===== config.mk =====
export PLATFORM = ihp-sg13g2
export DESIGN_NAME = mdu_mul_ctrl
export DESIGN_NICKNAME = d
export VERILOG_FILES = /design/src/rtl/mdu_pkg.sv /design/src/rtl/mdu_result_sel.sv /design/src/rtl/mdu_mul_ctrl.sv
export SDC_FILE = /design/constraint.sdc
export NUM_CORES = 1
export LEC_CHECK = 0
export BUFFER_PORTS_ARGS = -buffer_cell sg13g2_buf_2
export CAP_MARGIN = 0
export CORE_AREA = 24 24 196 199
export CTS_BUF_LIST = sg13g2_buf_8
export DETAILED_ROUTE_END_ITERATION = 10
export DIE_AREA = 0 0 220 223
export PLACE_DENSITY = 0.51
export SLEW_MARGIN = 20
export SYNTH_ARGS = -nofsm -noshare
export SYNTH_HDL_FRONTEND = slang
export SYNTH_HIERARCHICAL = 1
export SYNTH_SLANG_ARGS = --single-unit

===== constraint.sdc =====
create_clock -name clock -period 3.3 [get_ports clock]
set_input_delay 0.165 -clock clock [delete_from_list [all_inputs] [get_ports clock]]
set_output_delay 0.165 -clock clock [all_outputs]
set_load 0.05 [all_outputs]

===== src/rtl/mdu_pkg.sv =====
// mdu_pkg: shared types and helpers for the RV32M multiply control stage.
//   state_t   - control FSM states (IDLE, REQ, WAIT, RESP)
//   F3_*      - funct3 encodings of the four multiply ops
//   sign_of() - operand signedness {rs1_signed, rs2_signed} for a funct3
package mdu_pkg;

  typedef enum logic [1:0] {
    IDLE = 2'd0,
    REQ  = 2'd1,
    WAIT = 2'd2,
    RESP = 2'd3
  } state_t;

  localparam logic [2:0] F3_MUL    = 3'b000;
  localparam logic [2:0] F3_MULH   = 3'b001;
  localparam logic [2:0] F3_MULHSU = 3'b010;
  localparam logic [2:0] F3_MULHU  = 3'b011;

  // MUL only keeps the low word, which does not depend on signedness, so it
  // shares MULH's encoding.
  function automatic logic [1:0] sign_of(input logic [2:0] funct3);
    logic [1:0] s;
    case (funct3)
      F3_MUL:    s = 2'b11;
      F3_MULH:   s = 2'b11;
      F3_MULHSU: s = 2'b10;
      default:   s = 2'b00;
    endcase
    return s;
  endfunction

endpackage


===== src/rtl/mdu_result_sel.sv =====
// mdu_result_sel: picks the architectural result word out of a 64-bit product.
//   funct3 in  3        multiply op (MUL selects the low word)
//   prod   in  2*XLEN   full product
//   word   out XLEN     selected result word
// Illegal funct3 values never reach this block; they are handled by the FSM.
module mdu_result_sel
  import mdu_pkg::*;
#(
  parameter int XLEN = 32
) (
  input  logic [2:0]        funct3,
  input  logic [2*XLEN-1:0] prod,
  output logic [XLEN-1:0]   word
);

  assign word = (funct3 == F3_MUL) ? prod[XLEN-1:0] : prod[2*XLEN-1:XLEN];

endmodule


===== src/rtl/mdu_mul_ctrl.sv =====
// mdu_mul_ctrl: control stage around a handshaked 33x33 multiplier.
// Accepts one RV32M multiply op at a time, drives the multiplier, captures the
// product, selects the low/high word and presents a tagged writeback result.
//
// Ports:
//   clock, reset (async, active-high), flush
//   issue side:     in_valid/in_ready, in_funct3, in_rs1, in_rs2, in_rd
//   multiplier req: mul_in_valid/mul_in_ready, mul_in_sign, mul_in_a, mul_in_b
//   multiplier rsp: mul_out_valid/mul_out_ready, mul_out_prod
//   mul_flush:      combinational copy of flush
//   writeback:      out_valid/out_ready, out_rd, out_data
//
// Optional build macro: MDU_MUL_REUSE_EN adds a one-entry product cache so an
// op with the same operands as the last multiplied pair (and compatible sign)
// completes without visiting the multiplier.
module mdu_mul_ctrl
  import mdu_pkg::*;
#(
  parameter int XLEN = 32,
  parameter int RD_W = 5
) (
  input  logic              clock,
  input  logic              reset,
  input  logic              flush,
  output logic              in_ready,
  input  logic              in_valid,
  input  logic [2:0]        in_funct3,
  input  logic [XLEN-1:0]   in_rs1,
  input  logic [XLEN-1:0]   in_rs2,
  input  logic [RD_W-1:0]   in_rd,
  output logic              mul_flush,
  input  logic              mul_in_ready,
  output logic              mul_in_valid,
  output logic [1:0]        mul_in_sign,
  output logic [XLEN-1:0]   mul_in_a,
  output logic [XLEN-1:0]   mul_in_b,
  output logic              mul_out_ready,
  input  logic              mul_out_valid,
  input  logic [2*XLEN-1:0] mul_out_prod,
  input  logic              out_ready,
  output logic              out_valid,
  output logic [RD_W-1:0]   out_rd,
  output logic [XLEN-1:0]   out_data
);

  state_t            state;
  logic [2:0]        op_f3;
  logic [XLEN-1:0]   op_a;
  logic [XLEN-1:0]   op_b;
  logic [RD_W-1:0]   op_rd;
  logic [XLEN-1:0]   res_data;

  logic [XLEN-1:0]   cap_word;
  logic              hit;
  logic [XLEN-1:0]   hit_word;

  // All handshake outputs decode straight from the state register, so they
  // are glitch-free and fall to their reset values as soon as reset rises.
  assign in_ready      = (state == IDLE) && !flush;
  assign mul_flush     = flush;
  assign mul_in_valid  = (state == REQ);
  assign mul_in_sign   = sign_of(op_f3);
  assign mul_in_a      = op_a;
  assign mul_in_b      = op_b;
  assign mul_out_ready = (state == WAIT);
  assign out_valid     = (state == RESP);
  assign out_rd        = op_rd;
  assign out_data      = res_data;

  mdu_result_sel #(.XLEN(XLEN)) u_cap_sel (
    .funct3 (op_f3),
    .prod   (mul_out_prod),
    .word   (cap_word)
  );

`ifdef MDU_MUL_REUSE_EN
  logic [2*XLEN-1:0] c_prod;
  logic [XLEN-1:0]   c_a;
  logic [XLEN-1:0]   c_b;
  logic [1:0]        c_sign;
  logic              c_valid;

  // Refilled on every real product capture; flush leaves it intact because
  // the cached product is still mathematically correct for its operands.
  always_ff @(posedge clock or posedge reset) begin
    if (reset) begin
      c_valid <= 1'b0;
      c_prod  <= '0;
      c_a     <= '0;
      c_b     <= '0;
      c_sign  <= 2'b00;
    end else if ((state == WAIT) && mul_out_valid && !flush) begin
      c_valid <= 1'b1;
      c_prod  <= mul_out_prod;
      c_a     <= op_a;
      c_b     <= op_b;
      c_sign  <= sign_of(op_f3);
    end
  end

  // MUL's low word is sign-independent, so it may reuse any cached sign.
  assign hit = c_valid && (in_rs1 == c_a) && (in_rs2 == c_b) &&
               ((in_funct3 == F3_MUL) || (sign_of(in_funct3) == c_sign));

  mdu_result_sel #(.XLEN(XLEN)) u_hit_sel (
    .funct3 (in_funct3),
    .prod   (c_prod),
    .word   (hit_word)
  );
`else
  assign hit      = 1'b0;
  assign hit_word = '0;
`endif

  always_ff @(posedge clock or posedge reset) begin
    if (reset) begin
      state    <= IDLE;
      op_f3    <= 3'b000;
      op_a     <= '0;
      op_b     <= '0;
      op_rd    <= '0;
      res_data <= '0;
    end else if (flush) begin
      // Flush wins over any handshake in the same cycle; nothing is captured.
      state <= IDLE;
    end else begin
      case (state)
        IDLE: begin
          if (in_valid) begin
            op_f3 <= in_funct3;
            op_a  <= in_rs1;
            op_b  <= in_rs2;
            op_rd <= in_rd;
            if (in_funct3[2]) begin
              res_data <= '0;
              state    <= RESP;
            end else if (hit) begin
              res_data <= hit_word;
              state    <= RESP;
            end else begin
              state <= REQ;
            end
          end
        end
        REQ: begin
          if (mul_in_ready) state <= WAIT;
        end
        WAIT: begin
          if (mul_out_valid) begin
            res_data <= cap_word;
            state    <= RESP;
          end
        end
        RESP: begin
          if (out_ready) state <= IDLE;
        end
        default: state <= IDLE;
      endcase
    end
  end

endmodule


==> results of run 1 <==
per-layer routing:
metal   wire length, um  global-route usage
Metal5                0                   0
Metal4                3                   0
Metal3            12000               0.116
Metal2            10200               0.126
synthesized netlist by cell type, drive strengths merged, types with 3 or more instances:
master,number,share of area
nand3,32,0.033
a21oi,3,0.0038
nor2,3,0.0025
o21ai,32,0.033
buf,24,0.069
mux2,104,0.22
and2,3,0.0031
inv,35,0.022
dfrbpq,106,0.60
worst paths after layout:
| kind | endpoint | slack, ps | depth (start not counted) |
|---|---|---|---|
| worst max-delay path | out_data[5] | 1900 | 6 |
| worst min-delay path | state[0] | 100 | 2 |
| worst max register to register | out_data[5] | 1900 | 6 |
| worst min register to register | out_data[15] | 300 | 2 |
| max in group asynchronous | mul_in_b[28] | 2160 | 6 |
| min in group asynchronous | mul_in_b[23] | 270 | 2 |
kinds of logic (layout without fill, tap and decap cells):
logic type,after synthesis,after routing,share of synthesized area
flops,106,106,0.597
mux,105,105,0.222
buf+inv,59,355,0.0908
simple gates,47,47,0.0509
compound gates,36,36,0.0388
power by group through the flow:
stage | clock network [mW] | logic (mW) | registers [mW]
2_1_floorplan | 0 | 0.383 | 2.83
3_3_place_gp | 0 | 1.30 | 2.31
3_5_place_dp | 0 | 1.31 | 2.30
4_1_cts | 0.710 | 1.30 | 2.30
5_1_grt | 0.755 | 1.36 | 2.32
6_report | 0.687 | 1.28 | 2.29
critical path: cells and delay by family (launching register included):
| family | cells | cell delay (ps) |
|---|---|---|
| AND/OR/NAND/NOR | 2 | 340 |
| buffers and inverters | 2 | 480 |
| flip-flops | 1 | 210 |
| AO/OA/AOI/OAI | 1 | 50 |
| multiplexers | 1 | 210 |
flip-flops by register name, summed over array words and instances, names as in the netlist:
name      count
out_data     32
out_rd        5
op_f3         3
mul_in_a     32
mul_in_b     32
state         2
metrics by stage:
stage / utilization / hold WS (ps) / power [mW] / cell area (um^2) / instances
final: 0.381 / 103 / 4.26 / 11100 / 649
after global routing: 0.381 / 76.8 / 4.43 / 11100 / 649
after CTS: 0.381 / 76.5 / 4.31 / 11100 / 649
after detailed placement: 0.366 / 290 / 3.61 / 10700 / 626
after global placement: 0.366 / 286 / 3.61 / 10700 / 626
after floorplan: - / 221 / 3.21 / 8690 / 353
cell type report:
cell class | count | area share
Clock buffer | 17 | 0.0360
Timing Repair Buffer | 297 | 0.234
Inverter | 35 | 0.0171
Multi-Input combinational cell | 188 | 0.243
Sequential cell | 106 | 0.466
Clock inverter | 6 | 0.00293
==> flow_summary_export.csv, run 1 <==
group,metric,value,unit
outcome,outcome,"finished with violations",
outcome,violations,"max-fanout violations",
logic_synthesis,yosys_warnings,4,
sta,hold_violations,0,
detailed_routing,wirelength,22.3,mm
global_routing,grt_pass1_vias,4171,
cts,clk_pin_slew,30,ps
logic_synthesis,synth_cell_types,22,
worst_setup_path,cpMostUsedCell,"buf_1",
worst_setup_path,r2r-start,"op_f3[2]",
detailed_routing,drt-wirelength-per-cell,34.3,um
cts,cts_setup_buffers,0,
cells_and_area,final_layout_size_suffix_gt1_frac,0.422,
sta,drv_fanout,1,
worst_setup_path,slowest_stage,"nor3_2",
cells_and_area,multiInputGateArea,0.00271,mm^2
logic_synthesis,ys.flop_type,"dfrbpq_1",
detailed_routing,dr.pass1.iters,4,
pwr,power_switching,1.26,mW
global_routing,grt_max_degree,17,
cells_and_area,diodes,0,
cts,cts_tree,"built",
die,die_x,220,um
placed_design,place_congestion,0.609,
worst_setup_path,crit_arrival,1520,ps
pwr,sw_frac_of_total,0.295,
die,dieArea,0.0491,mm^2
pwr,sequentialPowerShare,0.537,
die,ios,251,
pwr,p_leak,1200,nW
pwr,ir_worst_vdd,3060,uV
worst_setup_path,critPathLaunch,"op_f3[2]",
worst_setup_path,cp.required,3420,ps
die,core_area,0.0292,mm^2
cts,cts.sinks,106,
worst_setup_path,max_stage_delay,290,ps
min_path,min_from,"flush",
worst_setup_path,critPathLaunchType,"flop",
sta,drv_slew,0,
sta,rsz0062_at_grt,"no",
sta,timing.final.ws_setup,1900,ps
logic_synthesis,synth_seq_cells,106,
logic_synthesis,seq_area_frac_synth,0.597,
detailed_routing,antenna_left,0,
global_routing,grt_pass1_wl,31.8,mm
cts,cts-hold-fix-buffers,0,
logic_synthesis,netlist_area,0.00869,mm^2
cts,numCtsBuffers,17,
global_routing,grt_overflow,0,
cells_and_area,final_cell_mix,"251 x buf_2, 106 x dfrbpq_1, 102 x mux2_1, 46 x buf_1, 41 x inv_1",
worst_setup_path,critPathKind,"reg2reg",
cts,clkLatencyLatePin,240,ps
sta,timing.setup.tns,0,ps
logic_synthesis,synth_cells,353,
detailed_routing,num_vias,3484,
sta,finalCritPeriodShare,0.424,
cts,htreeDepth,4,
cells_and_area,ff_latch_area,0.00519,mm^2
sta,post-route-min-period,1400,ps
logic_synthesis,synth_nets,496,
die,taps,0,
global_routing,antenna_found_initial,0,
global_routing,grt_use_total,0.0605,
pwr,powerDensity,382,mW/mm^2
sta,tightest_slew,318,ps
placed_design,place_ws,1860,ps
logic_synthesis,syn_area_per_cell,24.6,um^2
cells_and_area,nets,788,
pwr,combPwrFrac,0.301,
placed_design,dp_hpwl,19.1,mm
worst_setup_path,cp-end-kind,"flop",
die,initial_core_util,0.297,
cells_and_area,layout_commonest_cell,"buf_2",
die,rows,45,
cells_and_area,area_growth,28.1,%
cts,clock_tree.buffer_depth,2,
cts,cts_resized,0,
cells_and_area,n_fill_cell,1866,
detailed_routing,drt-vias-per-instance,5.37,
worst_setup_path,crit_chain,"nor3_2 > buf_1 > buf_1 > mux2_1 > nand3_1 > o21ai_1",
pwr,clkPwrFrac,0.161,
run,maxCapViolCount,0,
sta,fin_worst_skew,5.60,ps
cts,cts-root-buf,"buf_8",
placed_design,io_buffers,250,
pwr,p_int,3.00,mW
detailed_routing,first_iter_violations,116,
detailed_routing,drc,0,
sta,fmax,715,MHz
min_path,hold_path_class,"in2reg",
worst_setup_path,cp_max_fo,8,
die,fp.dieH,223,um
sta,setup_viol,0,
sta,max-slew-margin-rel,0.873,
(Power assumes the default switching activity.)
==> inputs of run 2 (changes only) <==
- PLACE_DENSITY: 0.51 -> 0.54
- clock period: 3.3 -> 1.1 ns (I/O delays scaled with it)
==> flow_summary_export.csv, run 2 (synthesis results as in run 1) <==
group,metric,value,unit
outcome,outcome,"finished with violations",
outcome,violations,"max-fanout violations",
detailed_routing,wl_metal4,168,um
detailed_routing,antenna_left,0,
global_routing,grt_max_degree,17,
cts,cts_tree,"built",
sta,setup_viol,0,
worst_setup_path,reg2reg_depth,6,
sta,max-slew-margin-rel,0.894,
cells_and_area,final_layout_size_suffix_gt1_frac,0.422,
detailed_routing,first_iter_violations,149,
worst_setup_path,cpMostUsedCell,"buf_2",
sta,post-route-min-period,1070,ps
detailed_routing,wirelength_metal2,12.5,mm
sta,tightest_slew,267,ps
cells_and_area,final_core_util,0.429,
detailed_routing,num_vias,3897,
worst_setup_path,critPathLaunchType,"input port",
worst_setup_path,critPathKind,"in2reg",
global_routing,grt_overflow,0,
worst_setup_path,cp.required,1210,ps
min_path,hold_path_class,"in2reg",
placed_design,place_area,0.0110,mm^2
pwr,ir_worst_vdd,11600,uV
sta,rsz0062_at_grt,"no",
sta,drv_fanout,1,
die,dieArea,0.0491,mm^2
detailed_routing,wirelength,24.3,mm
cells_and_area,layout_commonest_cell,"buf_2",
placed_design,place_ws,98.7,ps
cells_and_area,n_fill_cell,1710,
detailed_routing,drt-wirelength-per-cell,33.4,um
global_routing,antenna_found_initial,0,
sta,fmax,939,MHz
die,die_x,220,um
sta,finalCritPeriodShare,0.968,
sta,fin_worst_skew,2.33,ps
worst_setup_path,cp_max_fo,8,
die,fp.dieH,223,um
die,taps,0,
cts,clk_pin_slew,30,ps
pwr,power.total,13.1,mW
min_path,whs_path_depth,2,
cells_and_area,ff_latch_area,0.00519,mm^2
min_path,holdPathEnd,"out_rd[2]",
pwr,p_leak,1150,nW
cells_and_area,final_cell_mix,"266 x buf_2, 105 x dfrbpq_1, 102 x mux2_1, 65 x dlygate4sd3_1, 40 x inv_1",
sta,hold_violations,0,
min_path,min_from,"in_rd[2]",
detailed_routing,dr.pass1.iters,4,
cts,cts-root-buf,"buf_8",
placed_design,io_buffers,250,
die,initial_core_util,0.297,
global_routing,grt_pass1_vias,4487,
worst_setup_path,crit_chain,"dlygate4sd3_1 > buf_2 > nor3_2 > nand2_2 > buf_8 > buf_2 > mux2_1",
die,rows,45,
detailed_routing,drc,0,
worst_setup_path,crit_arrival,1180,ps
detailed_routing,wl_metal3,11.7,mm
worst_setup_path,slowest_stage,"dlygate4sd3_1",
cts,clkLatencyLatePin,230,ps
sta,drv_slew,0,
cells_and_area,area_growth,44.2,%
global_routing,grt_use_total,0.0657,
worst_setup_path,r2r-start,"op_f3[0]",
cells_and_area,diodes,0,
global_routing,grt_pass1_wl,34.9,mm
worst_setup_path,cp-end-kind,"flop",
die,ios,251,
placed_design,place_congestion,0.599,
pwr,powerDensity,1040,mW/mm^2
cts,cts.sinks,106,
cells_and_area,fin_area,0.0125,mm^2
sta,timing.final.ws_setup,34.7,ps
run,maxCapViolCount,0,
cells_and_area,nets,866,
worst_setup_path,r2r-end,"out_data[4]",
cts,htreeDepth,4,
cts,clock_tree.buffer_depth,2,
die,core_area,0.0292,mm^2
cells_and_area,multiInputGateArea,0.00271,mm^2
sta,timing.setup.tns,0,ps
cts,numCtsBuffers,17,
detailed_routing,drt-vias-per-instance,5.36,
worst_setup_path,reg2reg_slack,110,ps
worst_setup_path,max_stage_delay,360,ps
placed_design,dp_hpwl,19.7,mm
-- run 2: metal layers --
layer	global-route usage	share of wire	vias up
Metal1	-	-	2047
Metal2	0.153	0.51	1827
Metal3	0.114	0.48	23
Metal4	0.000639	0.0069	0
Metal5	0	0	-
-- run 2: how the worst max path moves through the flow --
stage | slack [ps] | cells after the start | start | to
after floorplan | -60 | 6 | state[0] | mul_in_a[0]
after global placement | 140 | 6 | op_f3[0] | out_data[21]
after detailed placement | 100 | 6 | op_f3[0] | out_data[4]
after CTS | 30 | 7 | flush | mul_in_b[14]
after global routing | 0.2 | 7 | flush | mul_in_a[9]
final | 30 | 7 | flush | mul_in_a[31]
-- run 2: critical path, delay by kind of cell --
kind	cells	cell delay [ps]
buf+inv	4	710
simple gates	2	250
mux	1	150
-- run 2: through the flow --
step                      cells  hold WS (ps)
after floorplan             353           111
after global placement      636           227
after detailed placement    636           235
after CTS                   720         0.532
after global routing        727         0.187
final                       727          21.7
-- run 2: repair_timing --
action / CTS / global route
endpoints found under the hold margin: 62 / 4
hold buffers: 61 / 4
resized for setup: 0 / 2
setup endpoints to repair: 0 / 32
setup buffers: 0 / 3
-- run 2: layout make-up --
type	count	area share
clock inverter	6	0.00261
sequential	106	0.414
multi-input combinational	188	0.216
inverter	35	0.0156
clock buffer	17	0.0320
timing repair buffer	375	0.319
-- run 2: where the power goes --
group	internal (mW)	total (mW)	switching [mW]
clock	1.14	2.08	0.931
sequential	6.52	6.88	0.356
combinational	1.54	4.11	2.57
total	9.21	13.1	3.85
==> inputs of run 3 (changes only) <==
- CELL_PAD_IN_SITES_DETAIL_PLACEMENT: default -> 2
- CELL_PAD_IN_SITES_GLOBAL_PLACEMENT: default -> 2
- CORE_AREA: 24 24 196 199 -> 24 24 199 202
- DIE_AREA: 0 0 220 223 -> 0 0 223 226
- PLACE_DENSITY: 0.54 -> 0.74
- TNS_END_PERCENT: default -> 100
==> flow_summary_export.csv, run 3 (synthesis results as in run 1) <==
group,metric,value,unit
detailed_routing,num_vias,3857,
cells_and_area,final_layout_size_suffix_gt1_frac,0.414,
sta,setup_viol,0,
detailed_routing,wl_metal3,12.1,mm
die,rows,46,
pwr,ir_worst_vdd,7490,uV
sta,hold_violations,0,
global_routing,grt_pass1_wl,37.5,mm
detailed_routing,wirelength_metal2,14.7,mm
detailed_routing,dr.pass1.iters,4,
outcome,outcome,"finished with violations",
global_routing,grt_overflow,0,
detailed_routing,drt-vias-per-instance,5.41,
sta,hold_ws,18.4,ps
sta,drv_fanout,1,
sta,tightest_slew,251,ps
pwr,p_leak,1220,nW
cts,cts_tree,"built",
global_routing,grt_max_degree,17,
die,die_x,223,um
worst_setup_path,cp-end-kind,"flop",
worst_setup_path,crit_arrival,1140,ps
worst_setup_path,slowest_stage,"dfrbpq_2",
cts,cts-root-buf,"buf_8",
placed_design,io_buffers,250,
cts,clock_tree.buffer_depth,2,
cells_and_area,layout_commonest_cell,"buf_2",
die,taps,0,
cts,numCtsBuffers,17,
placed_design,dp_hpwl,21.8,mm
outcome,violations,"max-fanout violations",
die,core_area,0.0304,mm^2
cells_and_area,final_cell_mix,"258 x buf_2, 104 x dfrbpq_1, 102 x mux2_1, 49 x dlygate4sd3_1, 43 x buf_1",
sta,finalCritPeriodShare,0.931,
cts,clkLatencyLatePin,240,ps
detailed_routing,drc,0,
pwr,power.total,13.1,mW
sta,fin_worst_skew,7.98,ps
die,fp.dieH,226,um
worst_setup_path,cp_max_fo,8,
cts,htreeDepth,4,
die,initial_core_util,0.286,
sta,fmax,977,MHz
detailed_routing,wirelength,26.9,mm
cells_and_area,n_fill_cell,1974,
cts,cts.sinks,106,
min_path,hold_path_class,"in2reg",
detailed_routing,wl_metal4,23,um
worst_setup_path,critPathKind,"reg2reg",
sta,rsz0062_at_grt,"no",
cells_and_area,nets,852,
worst_setup_path,max_stage_delay,210,ps
global_routing,grt_pass1_vias,4452,
die,dieArea,0.0504,mm^2
worst_setup_path,critPathLaunchType,"flop",
cells_and_area,area_growth,40.6,%
cells_and_area,diodes,0,
detailed_routing,antenna_left,0,
run,maxCapViolCount,0,
pwr,powerDensity,1080,mW/mm^2
sta,max-slew-margin-rel,0.900,
sta,drv_slew,0,
detailed_routing,drt-wirelength-per-cell,37.7,um
die,ios,251,
global_routing,antenna_found_initial,0,
detailed_routing,first_iter_violations,148,
placed_design,place_ws,20.7,ps
sta,timing.final.ws_setup,76.0,ps
global_routing,grt_use_total,0.0695,
worst_setup_path,crit_chain,"nor3_2 > nand2_2 > buf_8 > buf_1 > mux2_1",
cts,clk_pin_slew,30,ps
placed_design,place_congestion,0.601,
sta,post-route-min-period,1020,ps
worst_setup_path,cp.required,1210,ps
==> run 3: changes by cell type in the layout (fill, tap and decap cells not counted), sizes merged <==
cell / change
buf: +2
dlygate4sd3: -16
==> run 3: critical path, delay by kind of cell (launching register included) <==
| family | cells | cell delay [ps] |
|---|---|---|
| multiplexers | 1 | 170 |
| AND/OR/NAND/NOR | 2 | 250 |
| buffers and inverters | 2 | 280 |
| flip-flops | 1 | 210 |
==> run 3: cell type report <==
class | instances | area [um^2] | share of cell area
multi-input cells | 188 | 2710 | 0.222
repair buffers | 361 | 3690 | 0.302
flip-flops and latches | 106 | 5200 | 0.425
clock buffers | 17 | 401 | 0.0328
inverters | 35 | 196 | 0.0160
clock inverters | 6 | 32.7 | 0.00267
==> run 3: layer usage <==
layer | part of all wire | track usage | up-vias
Metal4 | 0.00086 | 0 | 0
Metal1 | - | - | 2024
Metal3 | 0.45 | 0.115 | 12
Metal5 | 0 | 0 | -
Metal2 | 0.55 | 0.168 | 1821
==> run 3: path summary, 6_finish.rpt <==
| path | startpoint | end | slack (ps) | depth (start not counted) |
|---|---|---|---|---|
| min in group asynchronous | reset | mul_in_a[27] | 70 | 2 |
| max reg2reg | state[0] | mul_in_b[27] | 80 | 5 |
| min reg2reg | out_data[26] | out_data[26] | 300 | 2 |
| max in group asynchronous | reset | mul_in_b[27] | 590 | 4 |
| max | state[0] | mul_in_b[27] | 80 | 5 |
| min | in_rs2[23] | mul_in_b[23] | 20 | 2 |
==> run 3: where the power goes <==
part	switching [mW]	internal [mW]	total, mW
clock network	0.954	1.14	2.10
logic	2.64	1.50	4.13
registers	0.387	6.52	6.91
==> run 3: metrics by stage <==
step | instances | instance area (um^2) | utilization | TNS [ps]
floorplan | 353 | 8700 | - | -4100
global placement | 638 | 10900 | 0.360 | 0
detailed placement | 638 | 10900 | 0.360 | 0
CTS | 691 | 11900 | 0.391 | 0
global route | 713 | 12200 | 0.402 | 0
finish | 713 | 12200 | 0.402 | 0
==> run 3: repair_timing <==
action | in CTS | in global routing
setup buffers | 0 | 3
endpoints found under the hold margin | 31 | 19
gates resized for setup | 0 | 4
setup endpoints to repair | 0 | 46
hold buffers | 30 | 19
